## config.mk

```make
export PLATFORM = ihp-sg13g2
export DESIGN_NAME = bus_arbiter_flat
export DESIGN_NICKNAME = d
export VERILOG_FILES = /design/src/rtl/bus_arbiter_if.sv /design/src/rtl/bus_arbiter.sv /design/src/flat_wrapper.sv
export SDC_FILE = /design/constraint.sdc
export NUM_CORES = 1
export LEC_CHECK = 0
export BUFFER_PORTS_ARGS = -buffer_cell sg13g2_buf_2
export CAP_MARGIN = 20
export CORE_AREA = 25 25 166 169
export CTS_CLUSTER_DIAMETER = 80
export DETAILED_ROUTE_END_ITERATION = 8
export DIE_AREA = 0 0 191 194
export PLACE_DENSITY = 0.77
export SLEW_MARGIN = 10
export SYNTH_ARGS = -nofsm -noshare
export SYNTH_HDL_FRONTEND = slang
export SYNTH_SLANG_ARGS = --single-unit
```

## constraint.sdc

```tcl
create_clock -name clk -period 1.5 [get_ports clk]
set_input_delay 0.15 -clock clk [delete_from_list [all_inputs] [get_ports clk]]
set_output_delay 0.15 -clock clk [all_outputs]
set_load 0.005 [all_outputs]
```

## src/rtl/bus_arbiter_if.sv

```systemverilog
// bus_arbiter_if
// Bundles the two master request channels, the forwarded decoder bus and the
// unmapped-access status flags of the system-bus arbiter.
//   slave  modport : arbiter side (takes requests, drives grants/acks/bus/err)
//   master modport : requester/decoder side (the mirror image)
// Signals:
//   req0/req1, we0/we1, a0/a1, wd0/wd1 : master requests, write enables, address, write data
//   gnt0/gnt1, ack0/ack1, rd           : grants, beat accepts, shared read data
//   bus_a, bus_we, bus_wd, bus_rd      : decoder-facing bus
//   err, err_addr, err_cnt             : unmapped-access pulse, last bad address, count
interface bus_arbiter_if;
    logic        req0;
    logic        req1;
    logic        we0;
    logic        we1;
    logic [31:0] a0;
    logic [31:0] a1;
    logic [31:0] wd0;
    logic [31:0] wd1;
    logic        gnt0;
    logic        gnt1;
    logic        ack0;
    logic        ack1;
    logic [31:0] rd;
    logic [31:0] bus_a;
    logic        bus_we;
    logic [31:0] bus_wd;
    logic [31:0] bus_rd;
    logic        err;
    logic [31:0] err_addr;
    logic [7:0]  err_cnt;

    modport slave (
        input  req0, req1, we0, we1, a0, a1, wd0, wd1, bus_rd,
        output gnt0, gnt1, ack0, ack1, rd, bus_a, bus_we, bus_wd,
        output err, err_addr, err_cnt
    );

    modport master (
        output req0, req1, we0, we1, a0, a1, wd0, wd1, bus_rd,
        input  gnt0, gnt1, ack0, ack1, rd, bus_a, bus_we, bus_wd,
        input  err, err_addr, err_cnt
    );
endinterface

```

## src/rtl/bus_arbiter.sv

```systemverilog
// bus_arbiter
// Shares the system bus between master 0 (CPU) and master 1 (DMA). The granted
// master's address/write-enable/write-data are forwarded to the address decoder;
// beats to unmapped addresses are acknowledged but have their write suppressed
// and are reported through err/err_addr/err_cnt.
// Ports:
//   clk  : system clock, rising edge
//   rst  : synchronous active-high reset
//   bif  : bus_arbiter_if.slave (requests, grants, acks, decoder bus, error status)
// Parameters:
//   MAX_HOLD : beats a master may keep the bus while the other is requesting (1..255)
//
// state  | meaning
// IDLE   | no grant; bus outputs 0
// GRANT0 | master 0 (CPU) owns the bus
// GRANT1 | master 1 (DMA) owns the bus
module bus_arbiter #(
    parameter int MAX_HOLD = 4
) (
    input logic        clk,
    input logic        rst,
    bus_arbiter_if.slave bif
);
    typedef enum logic [1:0] {IDLE, GRANT0, GRANT1} state_t;

    localparam logic [7:0] HOLD_LAST = 8'(MAX_HOLD - 1);

    state_t      state;
    logic        last;
    logic [7:0]  hold_cnt;

    logic        beat0;
    logic        beat1;
    logic        beat;
    logic [31:0] sel_a;
    logic [31:0] sel_wd;
    logic        sel_we;
    logic        mapped;

    function automatic logic is_mapped(input logic [31:0] addr);
        return (addr <= 32'h0000_00FC) ||
               (addr >= 32'h0000_0800 && addr <= 32'h0000_080C) ||
               (addr >= 32'h0000_0900 && addr <= 32'h0000_090C) ||
               (addr >= 32'h0000_0A00 && addr <= 32'h0000_0A0C);
    endfunction

    always_comb begin
        beat0  = bif.req0 & bif.gnt0;
        beat1  = bif.req1 & bif.gnt1;
        beat   = beat0 | beat1;
        sel_a  = 32'h0;
        sel_wd = 32'h0;
        sel_we = 1'b0;
        if (beat0) begin
            sel_a  = bif.a0;
            sel_wd = bif.wd0;
            sel_we = bif.we0;
        end else if (beat1) begin
            sel_a  = bif.a1;
            sel_wd = bif.wd1;
            sel_we = bif.we1;
        end
        mapped = is_mapped(sel_a);
    end

    assign bif.ack0   = beat0;
    assign bif.ack1   = beat1;
    assign bif.bus_a  = sel_a;
    assign bif.bus_wd = sel_wd;
    // Unmapped beats are still acked so the master never stalls, but must not write.
    assign bif.bus_we = sel_we & mapped;
    assign bif.rd     = bif.bus_rd;

    always_ff @(posedge clk) begin
        if (rst) begin
            state        <= IDLE;
            bif.gnt0     <= 1'b0;
            bif.gnt1     <= 1'b0;
            last         <= 1'b1;
            hold_cnt     <= 8'h0;
            bif.err      <= 1'b0;
            bif.err_addr <= 32'h0;
            bif.err_cnt  <= 8'h0;
        end else begin
            bif.err <= beat & ~mapped;
            if (beat && !mapped) begin
                bif.err_addr <= sel_a;
                if (bif.err_cnt != 8'hFF) bif.err_cnt <= bif.err_cnt + 8'd1;
            end

            case (state)
                IDLE: begin
                    // On a tie the master that did not own the bus last wins.
                    if (bif.req0 && (!bif.req1 || last)) begin
                        state    <= GRANT0;
                        bif.gnt0 <= 1'b1;
                        last     <= 1'b0;
                        hold_cnt <= 8'h0;
                    end else if (bif.req1) begin
                        state    <= GRANT1;
                        bif.gnt1 <= 1'b1;
                        last     <= 1'b1;
                        hold_cnt <= 8'h0;
                    end
                end
                GRANT0: begin
                    if (!bif.req0 || (bif.req1 && hold_cnt == HOLD_LAST)) begin
                        bif.gnt0 <= 1'b0;
                        if (bif.req1) begin
                            state    <= GRANT1;
                            bif.gnt1 <= 1'b1;
                            last     <= 1'b1;
                            hold_cnt <= 8'h0;
                        end else begin
                            state <= IDLE;
                        end
                    end else if (hold_cnt != HOLD_LAST) begin
                        // Staying with req0 high means a beat happened this cycle.
                        hold_cnt <= hold_cnt + 8'd1;
                    end
                end
                GRANT1: begin
                    if (!bif.req1 || (bif.req0 && hold_cnt == HOLD_LAST)) begin
                        bif.gnt1 <= 1'b0;
                        if (bif.req0) begin
                            state    <= GRANT0;
                            bif.gnt0 <= 1'b1;
                            last     <= 1'b0;
                            hold_cnt <= 8'h0;
                        end else begin
                            state <= IDLE;
                        end
                    end else if (hold_cnt != HOLD_LAST) begin
                        hold_cnt <= hold_cnt + 8'd1;
                    end
                end
                default: begin
                    state    <= IDLE;
                    bif.gnt0 <= 1'b0;
                    bif.gnt1 <= 1'b0;
                end
            endcase
        end
    end
endmodule

```

## src/flat_wrapper.sv

```systemverilog
// flat-port wrapper written by rule: the top's interface ports become plain ports
module bus_arbiter_flat 
#(
    parameter int MAX_HOLD = 4
)
  (clk, rst, bif_req0, bif_req1, bif_we0, bif_we1, bif_a0, bif_a1, bif_wd0, bif_wd1, bif_bus_rd, bif_gnt0, bif_gnt1, bif_ack0, bif_ack1, bif_rd, bif_bus_a, bif_bus_we, bif_bus_wd, bif_err, bif_err_addr, bif_err_cnt);
  bus_arbiter_if bif_i ();
  input logic clk;
  input logic rst;
  input wire logic [$bits(bif_i.req0)-1:0] bif_req0;
  input wire logic [$bits(bif_i.req1)-1:0] bif_req1;
  input wire logic [$bits(bif_i.we0)-1:0] bif_we0;
  input wire logic [$bits(bif_i.we1)-1:0] bif_we1;
  input wire logic [$bits(bif_i.a0)-1:0] bif_a0;
  input wire logic [$bits(bif_i.a1)-1:0] bif_a1;
  input wire logic [$bits(bif_i.wd0)-1:0] bif_wd0;
  input wire logic [$bits(bif_i.wd1)-1:0] bif_wd1;
  input wire logic [$bits(bif_i.bus_rd)-1:0] bif_bus_rd;
  output wire logic [$bits(bif_i.gnt0)-1:0] bif_gnt0;
  output wire logic [$bits(bif_i.gnt1)-1:0] bif_gnt1;
  output wire logic [$bits(bif_i.ack0)-1:0] bif_ack0;
  output wire logic [$bits(bif_i.ack1)-1:0] bif_ack1;
  output wire logic [$bits(bif_i.rd)-1:0] bif_rd;
  output wire logic [$bits(bif_i.bus_a)-1:0] bif_bus_a;
  output wire logic [$bits(bif_i.bus_we)-1:0] bif_bus_we;
  output wire logic [$bits(bif_i.bus_wd)-1:0] bif_bus_wd;
  output wire logic [$bits(bif_i.err)-1:0] bif_err;
  output wire logic [$bits(bif_i.err_addr)-1:0] bif_err_addr;
  output wire logic [$bits(bif_i.err_cnt)-1:0] bif_err_cnt;
  assign bif_i.req0 = bif_req0;
  assign bif_i.req1 = bif_req1;
  assign bif_i.we0 = bif_we0;
  assign bif_i.we1 = bif_we1;
  assign bif_i.a0 = bif_a0;
  assign bif_i.a1 = bif_a1;
  assign bif_i.wd0 = bif_wd0;
  assign bif_i.wd1 = bif_wd1;
  assign bif_i.bus_rd = bif_bus_rd;
  assign bif_gnt0 = bif_i.gnt0;
  assign bif_gnt1 = bif_i.gnt1;
  assign bif_ack0 = bif_i.ack0;
  assign bif_ack1 = bif_i.ack1;
  assign bif_rd = bif_i.rd;
  assign bif_bus_a = bif_i.bus_a;
  assign bif_bus_we = bif_i.bus_we;
  assign bif_bus_wd = bif_i.bus_wd;
  assign bif_err = bif_i.err;
  assign bif_err_addr = bif_i.err_addr;
  assign bif_err_cnt = bif_i.err_cnt;
  bus_arbiter #(.MAX_HOLD(MAX_HOLD)) u_core (.clk(clk), .rst(rst), .bif(bif_i));
endmodule
```

==> results.yml, run 1 <==
clock_tree:
  clock_latency_ps: 170
  cts_tree: "done"
  cts_buffer_depth: 2
  cts-root-buf: "buf_8"
  cts_buffers: 9
  cts_max_level: 3
  clk_pin_slew_ps: 30
  cts_sinks: 54
logic_synthesis:
  postSynthCellCount: 527
  netlist_area_mm2: 0.00701
  yosys.cell_types.count: 33
  synth_seq_cells: 54
  ys_warn_count: 1
  synth_area_per_cell_um2: 13.3
  seq_area_frac_synth_pct: 37.7
  dominantRegCellSynth: "dfrbpq_1"
grt:
  antenna_found_initial: 0
  overflow: 0
  grt_pass1_vias: 4799
  grt_pass1_wl_um: 34900
  grt_use_total_pct: 8.59
  grt_start_max_net_pins: 9
timing:
  fmax_mhz: 637
  period_needed_ps: 1570
  finalSetupViolations: 16
  max_slew_margin_pct: 90.7
  hold_viol: 0
  tightest_slew_ps: 232
  slew_violations: 0
  finClkSkew_ps: 3.73
  worst_slack_ps: -70.9
  finalSetupTns_ps: -340
  fanout_violations: 0
  rsz0062_at_grt: "true"
  finalCritPeriodShare_pct: 105
detailed_routing:
  vias: 4777
  wl_per_cell_um: 29.3
  dr.pass1.iters: 5
  drc: 0
  drtIter0Drc: 336
  drtAntennaViolNets: 0
  wl_um: 25000
  viasPerCell: 5.59
worst_setup_path:
  slowest_stage: "a221oi_1"
  reg2reg_slack_ps: 10
  critPathRequiredTime_ps: 1550
  cp-end-kind: "flop"
  cp_cell_sequence: "buf_16 > nor4_2 > nand4_1 > buf_4 > or3_1 > a221oi_1 > buf_2 > buf_8 > buf_8 > a21oi_1 > mux2_1"
  cp_top_family: "simple AND/OR/NAND/NOR gates"
  timing.rr.end: "u_core.bif.err_addr[15]$_SDFFE_PP0P_"
  cp.buffers_inverters: 5
  reg2reg_from: "u_core.bif.gnt0$_SDFFE_PP0P_"
  crit_path_frequent_cell: "buf_8"
  crit_fanout: 5
  crit_cells: 11
  cp-startpoint: "bif_a0[31]"
  cpPeakStageDelay_ps: 210
  critPathKind: "in -> reg"
  cp.arrival_ps: 1620
  worstSetupStartpointType: "input pin"
  rr_worst_depth: 9
  crit_path_end: "u_core.bif.err_cnt[2]$_SDFFE_PP0P_"
floorplanning:
  fp.coreArea_mm2: 0.0196
  start_util_pct: 35.8
  dieArea_mm2: 0.0371
  io_pins: 308
  die_h_um: 194
  rows: 37
  die_width_um: 191
  n_tap_cell: 0
layout:
  finish.utilization_pct: 51.6
  nets: 1020
  diodes: 0
  drive_gt1_share_pct: 35.4
  syn2layout_area_growth_pct: 44.1
  fin_cells: 854
  fillers: 1194
power_and_ir_drop:
  total_power_w: 0.00382
  leakage_nw: 647
  ir_drop_v: 0.00693
  powerDensity_mw_per_mm2: 377
placed_design:
  place_congestion: 0.609
  port_buffers: 243
  dp_hpwl_um: 21300
  placed_cells: 834
job:
  cap_violations: 0
outcome:
  status: "finished, violations left"
  violations: "negative setup slack"
min_path:
  hold_path.class: "in -> reg"
  holdPathStages: 3
[state kept, by name (all words and copies together) (netlist names)]
signal	flops
u_core.bif.gnt0	1
u_core.state	2
u_core.bif.err	1
u_core.hold_cnt	8
u_core.last	1
u_core.bif.err_addr	32
u_core.bif.gnt1	1
u_core.bif.err_cnt	8
[synthesized netlist by cell type (all sizes together), types with 2 or more instances]
| cell | number | area share (%) |
|---|---|---|
| nor4 | 11 | 1.7 |
| nor2b | 10 | 1.3 |
| nand3b | 2 | 0.36 |
| nand2 | 24 | 2.6 |
| a221oi | 9 | 1.9 |
| and4 | 2 | 0.41 |
| or2 | 2 | 0.26 |
| buf | 77 | 11 |
| nand3 | 38 | 4.9 |
| a22oi | 58 | 9.0 |
| and3 | 2 | 0.36 |
| mux2 | 4 | 1.0 |
| and2 | 7 | 0.91 |
| inv | 73 | 5.7 |
| o21ai | 29 | 3.8 |
| nor2 | 17 | 1.8 |
| dfrbpq | 54 | 38 |
| nand2b | 7 | 0.91 |
| nand4 | 6 | 0.93 |
| nor3 | 31 | 4.2 |
| or4 | 3 | 0.62 |
| a21o | 5 | 0.91 |
| a21oi | 54 | 7.1 |
[logic make-up after synthesis]
| kind of cell | share of synthesized area, % |
|---|---|
| other cells | 0.103 |
| mux | 1.03 |
| compound gates | 22.6 |
| flops | 37.7 |
| buf+inv | 17.0 |
| simple gates | 21.5 |
[through the flow]
step                hold WS, ps  area, µm²  setup WS (ps)
floorplan                   285       7400            224
detailed placement          295       9530           -194
global placement            290       9530           -131
finish                      227      10100          -70.9
CTS                         211       9800          -43.8
global route                224      10100           -194
[tightest hold or removal path, stage by stage]
cell and delay [ps]:
buf_2 60, a22oi_1 80, a21oi_1 70
[placed cells by master (no fill, tap or decap), drive strengths merged]
cell / netlist / routed
o21ai: 29 / 29
nor2: 17 / 17
buf: 77 / 349
nor2b: 10 / 10
a21o: 5 / 5
mux2: 4 / 4
a21oi: 54 / 54
dfrbpq: 54 / 54
nor3: 31 / 31
nand3b: 2 / 2
tiehi: 1 / 54
a221oi: 9 / 9
or4: 3 / 3
nand4: 6 / 6
nor4: 11 / 11
inv: 73 / 75
and2: 7 / 7
or3: 1 / 1
or2: 2 / 2
and3: 2 / 2
nand2: 24 / 24
a22oi: 58 / 58
and4: 2 / 2
nand3: 38 / 38
nand2b: 7 / 7
[worst min path at each step]
stage | startpoint | to | slack [ps]
2_1_floorplan | u_core.bif.err_cnt[7]$_SDFFE_PP0P_ | u_core.bif.err_cnt[7]$_SDFFE_PP0P_ | 290
5_1_grt | bif_a1[26] | u_core.bif.err_addr[26]$_SDFFE_PP0P_ | 220
6_report | bif_a1[26] | u_core.bif.err_addr[26]$_SDFFE_PP0P_ | 230
3_3_place_gp | u_core.bif.err_addr[10]$_SDFFE_PP0P_ | u_core.bif.err_addr[10]$_SDFFE_PP0P_ | 290
4_1_cts | bif_a1[26] | u_core.bif.err_addr[26]$_SDFFE_PP0P_ | 210
3_5_place_dp | u_core.bif.err_addr[30]$_SDFFE_PP0P_ | u_core.bif.err_addr[30]$_SDFFE_PP0P_ | 300
[power by group]
part	switching [W]	internal [W]	total, W
sequential	0.0000479	0.00208	0.00213
clock	0.000354	0.000446	0.000801
combinational	0.000441	0.000441	0.000882
[metal layers]
layer / routed length [µm] / global-route usage [%]
Metal5: 0 / 0
Metal4: 832 / 0.0368
Metal3: 11500 / 14.3
Metal2: 12700 / 20.7
[layout make-up]
cell class | count | area (µm²) | area share (%)
repair buffers | 340 | 3220 | 31.9
clock buffers | 9 | 212 | 2.10
clock inverters | 2 | 10.9 | 0.108
flip-flops and latches | 54 | 2650 | 26.2
tie cells | 54 | 392 | 3.88
inverters | 73 | 403 | 3.98
multi-input cells | 322 | 3220 | 31.8
[timing repair]
action | in CTS | in global routing
setup endpoints to repair | 48 | 85
pin swaps | 6 | 15
hold buffers | 0 | 0
hold endpoints to repair | 0 | 0
gates resized for setup | 7 | 35
setup buffers | 4 | 8
(Power assumes the default switching activity.)
==> run 2, diff against run 1 <==
--- a/config.mk
+++ b/config.mk
@@ -12,4 +12,5 @@
 export DETAILED_ROUTE_END_ITERATION = 8
 export DIE_AREA = 0 0 191 194
+export MAX_ROUTING_LAYER = Metal4
 export PLACE_DENSITY = 0.77
 export SLEW_MARGIN = 10
==> constraint.sdc (replaced) <==
create_clock -name clk -period 1.5 [get_ports clk]
set_input_delay 0.15 -clock clk [delete_from_list [all_inputs] [get_ports clk]]
set_output_delay 0.15 -clock clk [all_outputs]
set_load 0.1 [all_outputs]
==> results.yml, run 2 (synthesis gave the netlist of run 1 again) <==
outcome:
  status: "finished, violations left"
  violations: "negative setup slack"
grt:
  antenna_found_initial: 0
  grt_pass1_wl_um: 40000
  grt_start_max_net_pins: 9
  overflow: 0
  grt_use_total_pct: 13.9
  grt_pass1_vias: 5065
clock_tree:
  cts_sinks: 54
  clk_pin_slew_ps: 30
  cts_tree: "done"
  cts_buffers: 9
  cts_buffer_depth: 2
  clock_latency_ps: 170
  cts-root-buf: "buf_8"
  cts_max_level: 3
timing:
  fmax_mhz: 608
  fanout_violations: 0
  finalSetupViolations: 22
  finClkSkew_ps: 7.07
  period_needed_ps: 1640
  tightest_slew_ps: 339
  worst_slack_ps: -144
  rsz0062_at_grt: "true"
  finalCritPeriodShare_pct: 110
  hold_viol: 0
  finalSetupTns_ps: -1950
  max_slew_margin_pct: 86.5
  slew_violations: 0
detailed_routing:
  drc: 0
  drtIter0Drc: 441
  wl_metal2_um: 13200
  wl_per_cell_um: 32.4
  wl_metal3_um: 13800
  drtAntennaViolNets: 0
  viasPerCell: 5.67
  dr.pass1.iters: 4
  wl_um: 28500
  vias: 4979
  routed-wl-metal4_um: 1390
worst_setup_path:
  cp.buffers_inverters: 4
  cp_cell_sequence: "buf_2 > nor4_1 > nand4_1 > buf_2 > or3_1 > a221oi_1 > buf_4 > nand2_2 > nor2_2 > buf_16"
  cp_top_family: "simple AND/OR/NAND/NOR gates"
  cpPeakStageDelay_ps: 230
  cp-end-kind: "output port"
  crit_fanout: 2
  critPathKind: "in -> out"
  slowest_stage: "nand4_1"
  crit_path_frequent_cell: "buf_2"
  cp.arrival_ps: 1490
  reg2reg_from: "u_core.bif.gnt1$_SDFFE_PP0P_"
  worstSetupStartpointType: "input pin"
  critPathRequiredTime_ps: 1350
  cp-startpoint: "bif_a0[19]"
power_and_ir_drop:
  powerDensity_mw_per_mm2: 397
  power_switching_share_pct: 32.8
  power.switching_w: 0.00169
  ir_drop_v: 0.00644
  total_power_w: 0.00516
  clockPowerShare_pct: 16.2
  pwr-share-seq_pct: 41.3
  leakage_nw: 578
  comb_power_share_pct: 42.6
  p_int_w: 0.00347
layout:
  largest_register_ffs: 32
  syn2layout_area_growth_pct: 85.6
  largest_registers: "u_core.bif.err_addr (32), u_core.bif.err_cnt (8), u_core.hold_cnt (8)"
  drive_gt1_share_pct: 43.5
  finish.utilization_pct: 66.4
  largest-register: "u_core.bif.err_addr"
  most-common-layout-cells: "192 x buf_2, 81 x buf_1, 71 x buf_16"
  final_common_cell: "buf_2"
  diodes: 0
  nets: 1039
placed_design:
  dp_slack_ps: -369
  dp_hpwl_um: 25000
  place_congestion: 0.805
  port_buffers: 243
floorplanning:
  die_width_um: 191
  io_pins: 308
  start_util_pct: 35.8
  n_tap_cell: 0
  fp.coreArea_mm2: 0.0196
  rows: 37
  die_h_um: 194
  dieArea_mm2: 0.0371
job:
  cap_violations: 0
min_path:
  hold_path.class: "in -> reg"
  hold_path_startpoint: "rst"
==> run 2: area by class of cell <==
cell class,count,area [µm²]
clock buffer,14,249
multi-input combinational,322,3340
tie,54,392
clock inverter,2,10.9
sequential,54,2650
inverter,73,501
fill,919,6580
timing repair buffer,359,5880
==> run 2: per-stage QoR <==
stage | hold WS [ps] | area (µm²) | std cells
2_1_floorplan | 288 | 7560 | 580
3_3_place_gp | 285 | 12200 | 851
3_5_place_dp | 293 | 12200 | 851
4_1_cts | 153 | 12800 | 875
5_1_grt | 167 | 13000 | 878
6_report | 165 | 13000 | 878
==> run 2: metal layers <==
metal   GRT usage (%)  share of wire (%)  vias to the layer above
Metal1              -                  -                     2496
Metal2           22.8                 46                     2262
Metal3           17.3                 49                      221
Metal4          0.773                4.9                        0
Metal5              -                  0                        -
==> run 2: worst reg2reg max path, stage delays in order (launching register included) <==
cell and delay (ps):
dfrbpq_2 190, buf_4 110, nand3_1 90, o21ai_1 250
a221oi_1 160, buf_4 120, buf_2 90, buf_16 90
buf_8 70, a21o_1 100, a221oi_1 140
==> run 2: power groups by stage <==
stage | registers, W | logic [W] | clock network (W)
CTS | 0.00213 | 0.00213 | 0.000859
finish | 0.00213 | 0.00220 | 0.000835
global placement | 0.00215 | 0.00198 | 0
detailed placement | 0.00215 | 0.00200 | 0
floorplan | 0.00246 | 0.000997 | 0
global route | 0.00214 | 0.00228 | 0.000915
==> run 2: repair_timing <==
action / 4_1_cts / 5_1_grt
endpoints found under the setup margin: 70 / 87
setup buffers: 14 / 9
pin swaps: 24 / 11
gates resized for setup: 31 / 40
hold buffers: 0 / 0
==> run 2: worst paths after layout <==
path	endpoint	slack [ps]	cells after the start
max	bif_bus_we	-140	10
max reg2reg	u_core.bif.err_cnt[4]$_SDFFE_PP0P_	-40	10
min	u_core.hold_cnt[3]$_SDFFE_PP0P_	170	2
min reg2reg	u_core.bif.err_addr[26]$_SDFFE_PP0P_	300	2
==> run 3, diff against run 2 <==
Settings changed: PLACE_DENSITY 0.77 to 0.79.
Clock period 1.5 ns to 1.43 ns, I/O delays scaled along.
==> results.yml, run 3 (synthesis gave the netlist of run 1 again) <==
timing:
  max_slew_margin_pct: 86.6
  fanout_violations: 0
  tightest_slew_ps: 336
  finalSetupTns_ps: -2900
  finClkSkew_ps: 4.84
  worst_slack_ps: -131
  fmax_mhz: 641
  hold_viol: 0
  rsz0062_at_grt: "true"
  slew_violations: 0
  finalSetupViolations: 69
  finalCritPeriodShare_pct: 109
  period_needed_ps: 1560
power_and_ir_drop:
  p_int_w: 0.00363
  clockPowerShare_pct: 16.3
  power_switching_share_pct: 33.4
  comb_power_share_pct: 42.6
  ir_drop_v: 0.00723
  leakage_nw: 571
  powerDensity_mw_per_mm2: 397
  pwr-share-seq_pct: 41.1
  power.switching_w: 0.00182
worst_setup_path:
  cp-end-kind: "output port"
  cp.arrival_ps: 1420
  timing.rr.end: "u_core.bif.err_cnt[4]$_SDFFE_PP0P_"
  slowest_stage: "dfrbpq_2"
  reg2reg_from: "u_core.bif.gnt1$_SDFFE_PP0P_"
  critPathKind: "reg -> out"
  critPathRequiredTime_ps: 1290
  crit_fanout: 5
  cpPeakStageDelay_ps: 230
  rr_worst_depth: 8
  reg2reg_slack_ps: -120
  worstSetupStartpointType: "flop"
  cp_cell_sequence: "nand3_1 > o21ai_1 > nand4_1 > a21o_1 > buf_8 > nand2_2 > nor2_2 > buf_16"
clock_tree:
  cts_sinks: 54
  clk_pin_slew_ps: 30
  cts_hold_repair.buffers: 0
  cts-root-buf: "buf_8"
  clock_latency_ps: 180
  cts_tree: "done"
  cts_buffer_depth: 2
  cts_max_level: 3
  cts_buffers: 9
grt:
  grt_pass1_wl_um: 39500
  grt_use_total_pct: 13.5
  antenna_found_initial: 0
  overflow: 0
  grt_pass1_vias: 5137
  grt_start_max_net_pins: 9
min_path:
  hold_path_startpoint: "rst"
  holdPathStages: 2
  hold_path.class: "in -> reg"
  min_to: "u_core.hold_cnt[1]$_SDFFE_PP0P_"
layout:
  fin_cells: 905
  largest-register: "u_core.bif.err_addr"
  largest_register_ffs: 32
  final_common_cell: "buf_2"
  drive_gt1_share_pct: 43.2
  final_cell_area_mm2: 0.0137
  most-common-layout-cells: "196 x buf_2, 93 x buf_1, 78 x buf_16"
  nets: 1066
  diodes: 0
  largest_registers: "u_core.bif.err_addr (32), u_core.bif.err_cnt (8), u_core.hold_cnt (8)"
  syn2layout_area_growth_pct: 95.5
floorplanning:
  rows: 37
  dieArea_mm2: 0.0371
  die_h_um: 194
  io_pins: 308
  fp.coreArea_mm2: 0.0196
  die_width_um: 191
  n_tap_cell: 0
  start_util_pct: 35.8
detailed_routing:
  wl_um: 30200
  drtIter0Drc: 512
  drtAntennaViolNets: 0
  viasPerCell: 5.84
  wl_per_cell_um: 33.4
  drc: 0
  dr.pass1.iters: 4
  vias: 5283
placed_design:
  dp_hpwl_um: 23200
  place_congestion: 0.794
  placed_cells: 844
  port_buffers: 243
  dpl_cell_area_mm2: 0.0123
outcome:
  status: "finished, violations left"
  violations: "negative setup slack"
job:
  cap_violations: 0
## run 3: metrics by stage
| stage | power [W] | worst slack, ps | hold WS [ps] | util (%) |
|---|---|---|---|---|
| after CTS | 0.00532 | -71.9 | 124 | 66.4 |
| final | 0.00545 | -131 | 135 | 70.0 |
| after global routing | 0.00560 | -272 | 143 | 70.0 |
| after floorplan | 0.00366 | -860 | 288 | - |
| after detailed placement | 0.00437 | -211 | 286 | 62.8 |
| after global placement | 0.00435 | -200 | 284 | 62.8 |
## run 3: metal layers
metal | up-vias | GRT usage [%] | wire, µm
Metal5 | - | - | 0
Metal4 | 0 | 0.258 | 2010
Metal3 | 282 | 15.8 | 13400
Metal2 | 2452 | 23.9 | 14900
Metal1 | 2549 | - | -
## run 3: layout make-up
cell class	instances	area, µm²
fill	800	5890
inverter	73	680
sequential	54	2650
clock inverter	2	10.9
clock buffer	14	249
timing repair buffer	386	6450
tie	54	392
multi-input combinational	322	3280
## run 3: worst max-delay path by stage
stage / startpoint / end / slack (ps) / cells past startpoint
floorplan: u_core.bif.gnt1$_SDFFE_PP0P_ / u_core.bif.err_cnt[4]$_SDFFE_PP0P_ / -860 / 8
finish: u_core.bif.gnt1$_SDFFE_PP0P_ / bif_bus_we / -130 / 8
detailed placement: bif_a0[19] / u_core.bif.err_cnt[4]$_SDFFE_PP0P_ / -210 / 10
global route: u_core.bif.gnt1$_SDFFE_PP0P_ / bif_bus_we / -270 / 8
CTS: bif_a0[10] / bif_bus_we / -70 / 10
global placement: bif_a0[19] / bif_bus_we / -200 / 10
## run 3: repair_timing
action	4_1_cts	5_1_grt
endpoints found under the setup margin	52	89
gates resized for setup	33	64
setup buffers	29	24
pin swaps	21	61
## run 3: power by group through the flow
stage          Combinational (W)  Clock, W  Sequential [W]
2_1_floorplan            0.00108         0         0.00258
3_3_place_gp             0.00209         0         0.00225
3_5_place_dp             0.00212         0         0.00226
4_1_cts                  0.00219  0.000900         0.00224
5_1_grt                  0.00240  0.000953         0.00225
6_report                 0.00232  0.000890         0.00224
## run 3: worst max-delay path, delay by kind of cell, from the launching register on
kind	cells	cell delay, ps
simple gates	4	430
compound gates	2	400
flops	1	230
buf+inv	2	190
